**src/rtl/srlc16_fifo_if.sv**
```systemverilog
// Handshake bundle between the shift-register FIFO and its producer/consumer.
// The producer/consumer side uses the master modport and the FIFO uses the slave modport.
interface srlc16_fifo_if #(
  parameter int WIDTH = 8
);
  logic             WR_EN;
  logic [WIDTH-1:0] DIN;
  logic             RD_EN;
  logic [WIDTH-1:0] DOUT;
  logic             EMPTY;
  logic             FULL;
  logic [4:0]       COUNT;
  logic             OVERFLOW;
  logic             UNDERFLOW;

  modport master (
    output WR_EN, DIN, RD_EN,
    input  DOUT, EMPTY, FULL, COUNT, OVERFLOW, UNDERFLOW
  );

  modport slave (
    input  WR_EN, DIN, RD_EN,
    output DOUT, EMPTY, FULL, COUNT, OVERFLOW, UNDERFLOW
  );
endinterface

```
**src/rtl/srlc16_fifo.sv**
```systemverilog
// Sixteen-entry first-word-fall-through FIFO built on SRLC16E-style storage.
// Each data bit has its own 16-deep shift register. Every push shifts the new word
// into tap 0. The fill level selects the tap that holds the oldest word.
module srlc16_fifo #(
  parameter int WIDTH = 8
) (
  input logic          CLK,
  input logic          RSTN,
  srlc16_fifo_if.slave bus
);

  // The storage has no reset, like a real SRL primitive. Only its power-up value is defined.
  logic [WIDTH-1:0][15:0] srl = '0;

  logic [4:0]       count_q;
  logic [4:0]       count_next;
  logic             empty_q;
  logic             full_q;
  logic             overflow_q;
  logic             underflow_q;
  logic             pop_ok;
  logic             push_ok;
  logic [3:0]       addr;
  logic [WIDTH-1:0] dout;

  // Accept decisions and next fill level. A pop frees a slot that a push in the same cycle can use.
  always_comb begin
    pop_ok     = bus.RD_EN & (count_q != 5'd0);
    push_ok    = bus.WR_EN & ((count_q != 5'd16) | pop_ok);
    count_next = count_q;
    case ({push_ok, pop_ok})
      2'b10:   count_next = count_q + 5'd1;
      2'b01:   count_next = count_q - 5'd1;
      default: count_next = count_q;
    endcase
  end

  // Shift chain. It ignores reset because any data left in it is unreachable once the count is zero.
  always_ff @(posedge CLK) begin
    if (push_ok) begin
      for (int b = 0; b < WIDTH; b++) begin
        srl[b] <= {srl[b][14:0], bus.DIN[b]};
      end
    end
  end

  // Fill level, registered status flags and sticky error flags. Reset takes priority over push and pop.
  always_ff @(posedge CLK) begin
    if (!RSTN) begin
      count_q     <= 5'd0;
      empty_q     <= 1'b1;
      full_q      <= 1'b0;
      overflow_q  <= 1'b0;
      underflow_q <= 1'b0;
    end else begin
      count_q <= count_next;
      empty_q <= (count_next == 5'd0);
      full_q  <= (count_next == 5'd16);
      if (bus.WR_EN && !push_ok) begin
        overflow_q <= 1'b1;
      end
      if (bus.RD_EN && !pop_ok) begin
        underflow_q <= 1'b1;
      end
    end
  end

  // The oldest word sits at tap count-1. A full FIFO wraps the 4-bit address to tap 15.
  assign addr = count_q[3:0] - 4'd1;

  // Tap multiplexer. It reads only registered state and is forced to zero when the FIFO is empty.
  always_comb begin
    dout = '0;
    if (count_q != 5'd0) begin
      for (int b = 0; b < WIDTH; b++) begin
        dout[b] = srl[b][addr];
      end
    end
  end

  assign bus.DOUT      = dout;
  assign bus.EMPTY     = empty_q;
  assign bus.FULL      = full_q;
  assign bus.COUNT     = count_q;
  assign bus.OVERFLOW  = overflow_q;
  assign bus.UNDERFLOW = underflow_q;

endmodule

```
**src/flat_wrapper.sv**
```systemverilog
// flat-port wrapper written by rule: the top's interface ports become plain ports
module srlc16_fifo_flat 
#(
  parameter int WIDTH = 8
)
  (CLK, RSTN, bus_WR_EN, bus_DIN, bus_RD_EN, bus_DOUT, bus_EMPTY, bus_FULL, bus_COUNT, bus_OVERFLOW, bus_UNDERFLOW);
  srlc16_fifo_if #(.WIDTH(WIDTH)) bus_i ();
  input logic CLK;
  input logic RSTN;
  input wire logic [$bits(bus_i.WR_EN)-1:0] bus_WR_EN;
  input wire logic [$bits(bus_i.DIN)-1:0] bus_DIN;
  input wire logic [$bits(bus_i.RD_EN)-1:0] bus_RD_EN;
  output wire logic [$bits(bus_i.DOUT)-1:0] bus_DOUT;
  output wire logic [$bits(bus_i.EMPTY)-1:0] bus_EMPTY;
  output wire logic [$bits(bus_i.FULL)-1:0] bus_FULL;
  output wire logic [$bits(bus_i.COUNT)-1:0] bus_COUNT;
  output wire logic [$bits(bus_i.OVERFLOW)-1:0] bus_OVERFLOW;
  output wire logic [$bits(bus_i.UNDERFLOW)-1:0] bus_UNDERFLOW;
  assign bus_i.WR_EN = bus_WR_EN;
  assign bus_i.DIN = bus_DIN;
  assign bus_i.RD_EN = bus_RD_EN;
  assign bus_DOUT = bus_i.DOUT;
  assign bus_EMPTY = bus_i.EMPTY;
  assign bus_FULL = bus_i.FULL;
  assign bus_COUNT = bus_i.COUNT;
  assign bus_OVERFLOW = bus_i.OVERFLOW;
  assign bus_UNDERFLOW = bus_i.UNDERFLOW;
  srlc16_fifo #(.WIDTH(WIDTH)) u_core (.CLK(CLK), .RSTN(RSTN), .bus(bus_i));
endmodule
```
**config.mk**
```make
export PLATFORM = asap7
export DESIGN_NAME = srlc16_fifo_flat
export DESIGN_NICKNAME = d
export VERILOG_FILES = /design/src/rtl/srlc16_fifo_if.sv /design/src/rtl/srlc16_fifo.sv /design/src/flat_wrapper.sv
export SDC_FILE = /design/constraint.sdc
export NUM_CORES = 1
export LEC_CHECK = 0
export BUFFER_PORTS_ARGS = -buffer_cell BUFx2_ASAP7_75t_R
export CAP_MARGIN = 20
export CORE_MARGIN = 1
export CORE_UTILIZATION = 30
export CORNER = TC
export CTS_BUF_LIST = BUFx8_ASAP7_75t_R BUFx16f_ASAP7_75t_R
export DETAILED_ROUTE_END_ITERATION = 16
export GPL_TIMING_DRIVEN = 0
export SETUP_SLACK_MARGIN = 40.0
export SYNTH_ARGS = -nofsm -noshare
export SYNTH_HDL_FRONTEND = slang
export SYNTH_SLANG_ARGS = --single-unit
```
**constraint.sdc**
```tcl
# times in ps, capacitances in fF
create_clock -name CLK -period 530 [get_ports CLK]
set_input_delay 53 -clock CLK [delete_from_list [all_inputs] [get_ports CLK]]
set_output_delay 53 -clock CLK [all_outputs]
set_load 1 [all_outputs]
```
==> results_dict.tcl, run 1 <==
set metrics [dict create \
    fp.dieW_um 20.04 \
    core_area_um2 320.4 \
    ys_seq_area_frac 0.4093 \
    critPathLaunchType "register" \
    place_hpwl_mm 1.644 \
    cts_buffer_depth 2 \
    status "completed" \
    grt_pass1_vias 6293 \
    cp_max_fo 10 \
    worstPathRequired_ps 477 \
    diodes 0 \
    vdd_ir_drop_max_uv 3924 \
    r2r_cells 9 \
    p_leak_nw 97.80 \
    netlist-cell-type-count 41 \
    path_cells "BUFx6f, AND3x1, BUFx2, AND2x2, OA222x2, OAI21x1, OA211x2, BUFx2" \
    grt_start_max_net_pins 17 \
    crit_slowest_cell "DFFHQNx1" \
    min_path_type "input pin to register" \
    drtAntennaViolNets 0 \
    hold_viol 0 \
    max_stage_delay_ps 73 \
    drcViolationCount 0 \
    ys_ff_latch 137 \
    max_freq_ghz 2.127 \
    grt_use_m4 0.02104 \
    use_m2 0.1741 \
    power-per-cell-area_nw_per_um2 13710 \
    grt_setup_unrepaired "false" \
    globalRoutem3Util 0.1440 \
    worst_hold_startpoint "RSTN" \
    dr.pass1.iters 4 \
    async_flop_share 0 \
    syn_avg_cell_area_um2 0.1361 \
    path_common_cell "BUFx2" \
    start_util 0.3046 \
    routed_via_density 7.710 \
    fp-row-count 66 \
    drive_gt1_frac 0.3108 \
    vias 7070 \
    yosysTopAreaCellShare 0.4093 \
    syn_nets 730 \
    synth.area.top_cells "DFFHQNx1 (41%), AOI21x1 (13%), AND3x1 (9.9%), AO21x1 (4.8%), BUFx2 (4.2%)" \
    setup_viol 0 \
    placed_cells_incl_taps 877 \
    worstPathArrival_ps 417 \
    routedWlPerCell_um 2.626 \
    yosysWarnings 1 \
    netlist_instances 717 \
    yosysTopAreaCell "DFFHQNx1" \
    relSlewSlack 0.6870 \
    postCtsHoldBufs 8 \
    portBuffers 28 \
    clkSinkCount 137 \
    rrSetupSlack_ps 93 \
    instances_no_fill 917 \
    hold_depth 2 \
    die-area_um2 401.4 \
    syn2layout_area_growth_pct 14.25 \
    ios 29 \
    drv_cap 0 \
    finalCritPeriodShare 0.8872 \
    wirelength_mm 2.408 \
    postCtsSetupBuffers 0 \
    tns_ps 0 \
    clock-root-buffer "BUFx8" \
    endpoint_kind "output pin" \
    cts_resized 0 \
    h-tree-depth 4 \
    final_nets 785 \
    crit_type "register to output pin" \
    tightest_slew_ps 100.2 \
    drt_iter0_markers 253 \
    cts_buffers 17 \
    clkLatencyLatePin_ps 78 \
    min_to "u_core.bus.COUNT[0]" \
    gp_congestion 0.5638 \
    r2r_start "u_core.bus.COUNT[1]" \
    die_h_um 20.04 \
    overflow 0 \
    min_period_ps 470.2 \
    busiest_layer "M2" \
    slew_violations 0 \
    cts_tree "built" \
    post-route-util 0.3480 \
    clk_pin_slew_ps 13 \
    synth_area_um2 97.60 \
    finalClockSkew_ps 5.485 \
    grt.total_usage 0.07291 \
    ys.flop_type "DFFHQNx1" \
    grt_pass1_wl_mm 3.620 \
    reg2reg_to "u_core.bus.FULL" \
]
[area by class of cell]
cell class,count,area [µm²]
plain buffers,64,4.841
clock buffers,23,6.794
clock inverters,9,0.6415
fillers,1453,208.9
inverters,28,1.225
multi-input cells,488,51.58
flip-flops and latches,137,39.95
well taps,132,3.849
repair buffers,36,2.624
[synth_stat cells, types with 3 or more instances]
master,number
XNOR2x2,3
AO221x1,8
AOI221x1,4
AOI21x1,110
OAI21x1,4
OA211x2,17
AND3x1,110
NOR2x1,13
NAND2x1,25
BUFx3,7
OR4x1,8
OA222x2,9
OR3x1,19
OA22x2,4
AND4x1,6
OR2x2,6
DFFHQNx1,137
INVx1,28
AO21x1,53
BUFx2,56
OA21x2,23
OR5x1,4
AND2x2,40
[cells in the final DEF, fill, tap and decap left out, drive strengths merged, types with 2 or more instances in the layout]
| cell type | n |
|---|---|
| OA21 | 23 |
| AO31 | 2 |
| BUF | 123 |
| OR4 | 8 |
| AOI211 | 2 |
| AND3 | 110 |
| XNOR2 | 3 |
| AOI221 | 4 |
| OR5 | 4 |
| OA211 | 17 |
| OA222 | 9 |
| OR2 | 6 |
| NAND2 | 26 |
| NAND3 | 2 |
| AO21 | 53 |
| AOI21 | 110 |
| AND2 | 41 |
| AND5 | 4 |
| NOR2 | 13 |
| OAI22 | 2 |
| INV | 37 |
| OR3 | 19 |
| DFFHQN | 137 |
| OA22 | 4 |
| OAI21 | 4 |
| NOR3 | 2 |
| AND4 | 6 |
| AO221 | 8 |
[critical path, delay by kind of cell (launching register included)]
kind	cells	cell delay, ps
flops	1	73
compound gates	3	81
simple gates	2	75
buf+inv	3	104
[metrics by stage]
step	setup slack [ps]	total power, W	hold WS (ps)	area [µm²]
3_3_place_gp	96.48	0.001108	52.31	103.5
5_1_grt	53.71	0.001570	5.036	111.5
2_1_floorplan	133.8	0.0009830	50.86	97.60
3_5_place_dp	98.73	0.001110	52.52	103.5
4_1_cts	61.07	0.001530	3.597	111.5
6_report	59.80	0.001529	5.933	111.5
[how the worst max path moves through the flow]
stage	start	endpoint	slack (ps)	cells after the start
2_1_floorplan	u_core.bus.COUNT[1]	u_core.bus.FULL	134	9
3_3_place_gp	u_core.bus.COUNT[1]	u_core.bus.FULL	96	9
3_5_place_dp	u_core.bus.COUNT[1]	u_core.bus.FULL	99	9
4_1_cts	u_core.bus.COUNT[1]	bus_DOUT[0]	61	8
5_1_grt	u_core.bus.COUNT[1]	bus_DOUT[0]	54	8
6_report	u_core.bus.COUNT[1]	bus_DOUT[0]	60	8
[layer usage]
| layer | vias to the layer above | routed length [µm] |
|---|---|---|
| M1 | 2691 | - |
| M2 | 3997 | 1004 |
| M3 | 348 | 1171 |
| M4 | 34 | 195 |
| M5 | 0 | 36 |
| M6 | 0 | 0 |
| M7 | - | 0 |
[where the power goes]
| part | internal, W | switching (W) |
|---|---|---|
| Sequential | 0.000452 | 0.0000788 |
| Combinational | 0.000272 | 0.000303 |
| Clock | 0.000275 | 0.000148 |
| Total | 0.000999 | 0.000530 |
[cell families (layout without fill, tap and decap cells)]
| group | after synthesis | in the layout | share of synthesized area |
|---|---|---|---|
| AOI/OAI and AO/OA | 243 | 243 | 0.2906 |
| and+or+nand+nor | 241 | 241 | 0.2310 |
| DFF | 137 | 137 | 0.4093 |
| xor gates and xnor gates | 3 | 3 | 0.004930 |
| adders and majority gates | 1 | 1 | 0.002091 |
| buffers and inverters | 92 | 160 | 0.06215 |
[sequential cells by signal (all words and copies together) (netlist names)]
| name | cells |
|---|---|
| u_core.srl | 128 |
| u_core.bus.COUNT | 5 |
| u_core.bus.OVERFLOW | 1 |
| u_core.bus.FULL | 1 |
| u_core.bus.UNDERFLOW | 1 |
| u_core.bus.EMPTY | 1 |
Power figures use the tool's default switching activity.
==> run 2, diff against run 1 <==
- BUFFER_PORTS_ARGS: -buffer_cell BUFx2_ASAP7_75t_R -> unset
- DONT_BUFFER_PORTS: unset -> 1
==> results_dict.tcl, run 2 (synthesis results as in run 1) <==
set metrics [dict create \
    grt.total_usage 0.07244 \
    grt_setup_unrepaired "false" \
    clock-root-buffer "BUFx8" \
    setup_slack_ps 81.27 \
    placed_cells_incl_taps 849 \
    dr.pass1.iters 4 \
    status "completed" \
    h-tree-depth 4 \
    cpLargestDelayFamily "compound AO/OA/AOI/OAI gates" \
    cts_buffer_depth 2 \
    min_period_ps 448.7 \
    grt_pass1_wl_mm 3.571 \
    p_int_w 0.001003 \
    cts_resized 0 \
    r2r_cells 9 \
    cts_tree "built" \
    final_nets 767 \
    final_common_cell "DFFHQNx1" \
    clkSinkCount 137 \
    syn2layout_area_growth_pct 13.40 \
    min_path_type "input pin to register" \
    max_freq_ghz 2.229 \
    relSlewSlack 0.6847 \
    finalClockSkew_ps 6.756 \
    p_leak_nw 96.98 \
    clkLatencyLatePin_ps 79 \
    m3WireLength_mm 1.171 \
    hold_viol 0 \
    post-route-util 0.3454 \
    crit_type "register to output pin" \
    vdd_ir_drop_max_uv 3795 \
    drt_iter0_markers 144 \
    path_buf_inv 2 \
    worstPathRequired_ps 477 \
    regMostFlops "u_core.srl" \
    wl_m4_um 167 \
    slew_violations 0 \
    routed_via_density 7.783 \
    largest_reg_flops 128 \
    drcViolationCount 0 \
    tightest_slew_ps 100.9 \
    cp.depth 7 \
    instances_no_fill 899 \
    place_area_um2 101.4 \
    setup_viol 0 \
    cp_max_fo 10 \
    ios 29 \
    vias 6997 \
    diodes 0 \
    critPathLaunchType "register" \
    endpoint_kind "output pin" \
    rrSetupSlack_ps 93 \
    gp_congestion 0.5664 \
    min_to "u_core.bus.UNDERFLOW" \
    wirelength_mm 2.406 \
    start_util 0.3046 \
    drv_cap 0 \
    clk_pin_slew_ps 13 \
    crit_slowest_cell "DFFHQNx1" \
    p_sw_frac 0.3419 \
    layout_common_cells "DFFHQNx1 (137), AND3x1 (110), AOI21x1 (110)" \
    finalCritPeriodShare 0.8467 \
    path_cells "BUFx6f, AND3x1, BUFx2, AND2x2, OA222x2, OAI21x1, OA211x2" \
    place_hpwl_mm 1.630 \
    reg2reg_to "u_core.bus.FULL" \
    worstPathArrival_ps 396 \
    max_stage_delay_ps 74 \
    portBuffers 0 \
    seq_power_share 0.348 \
    grt_start_max_net_pins 17 \
    design_area_um2 110.7 \
    drtAntennaViolNets 0 \
    drive_gt1_frac 0.2960 \
    tns_ps 0 \
    dp_slack_ps 95.37 \
    die_h_um 20.04 \
    clkPwrFrac 0.293 \
    core_area_um2 320.4 \
    routedWlPerCell_um 2.676 \
    die-area_um2 401.4 \
    overflow 0 \
    pwr-share-comb 0.359 \
    switchingPower_w 0.0005210 \
    fp-row-count 66 \
    grt_pass1_vias 6085 \
    power-per-cell-area_nw_per_um2 13770 \
    r2r_start "u_core.bus.COUNT[1]" \
    fp.dieW_um 20.04 \
    wirelength_m2_mm 1.034 \
    hold_depth 2 \
    cts_buffers 17 \
    worst_hold_startpoint "RSTN" \
]
## run 2: cell count changes in the layout (fill, tap and decap cells not counted), sizes merged
cell | previous run | this run
INV | 37 | 34
BUF | 123 | 108
## run 2: worst reg2reg max path, stage delays in order (launching register included)
cell      delay (ps)
DFFHQNx1          72
BUFx6f            34
INVx1             31
BUFx2             54
FAx1              60
INVx1             37
OR5x1             32
AND4x1            34
OA21x2            27
AND5x2            40
## run 2: metrics by stage
step	hold slack, ps	power, W
2_1_floorplan	50.86	0.0009830
3_3_place_gp	51.99	0.001080
3_5_place_dp	52.53	0.001081
4_1_cts	4.391	0.001527
5_1_grt	4.633	0.001565
6_report	4.334	0.001524
## run 2: what timing repair did
item | CTS | global route
hold buffers | 18 | 0
hold endpoints to repair | 17 | 0
setup buffers | 0 | 0
setup endpoints to repair | 0 | 0
## run 2: worst max path at each step
stage / startpoint / endpoint / slack (ps)
after floorplan: u_core.bus.COUNT[1] / u_core.bus.FULL / 134
after global placement: u_core.bus.COUNT[1] / u_core.bus.FULL / 95
after detailed placement: u_core.bus.COUNT[1] / u_core.bus.FULL / 95
after CTS: u_core.bus.COUNT[1] / bus_DOUT[0] / 82
after global routing: u_core.bus.COUNT[1] / bus_DOUT[0] / 73
final: u_core.bus.COUNT[1] / bus_DOUT[0] / 81
## run 2: per-layer routing
layer | track usage | share of wire
M2 | 0.1782 | 0.43
M3 | 0.1424 | 0.49
M4 | 0.01650 | 0.069
M5 | 0.01440 | 0.013
M6 | 0 | 0
M7 | 0 | 0
## run 2: layout make-up
cell class,instances,area [µm²]
Inverter,28,1.225
Clock inverter,6,0.4520
Timing Repair Buffer,18,1.312
Multi-Input combinational cell,488,51.58
Fill cell,1452,209.8
Buffer,64,4.841
Tap cell,132,3.849
Sequential cell,137,39.95
Clock buffer,26,7.465
## run 2: power by group through the flow
stage | clock [W] | sequential, W | combinational [W]
after CTS | 0.000450 | 0.000531 | 0.000547
after global routing | 0.000458 | 0.000536 | 0.000571
final | 0.000447 | 0.000530 | 0.000546
after global placement | 0 | 0.000539 | 0.000541
after detailed placement | 0 | 0.000538 | 0.000543
after floorplan | 0 | 0.000526 | 0.000457
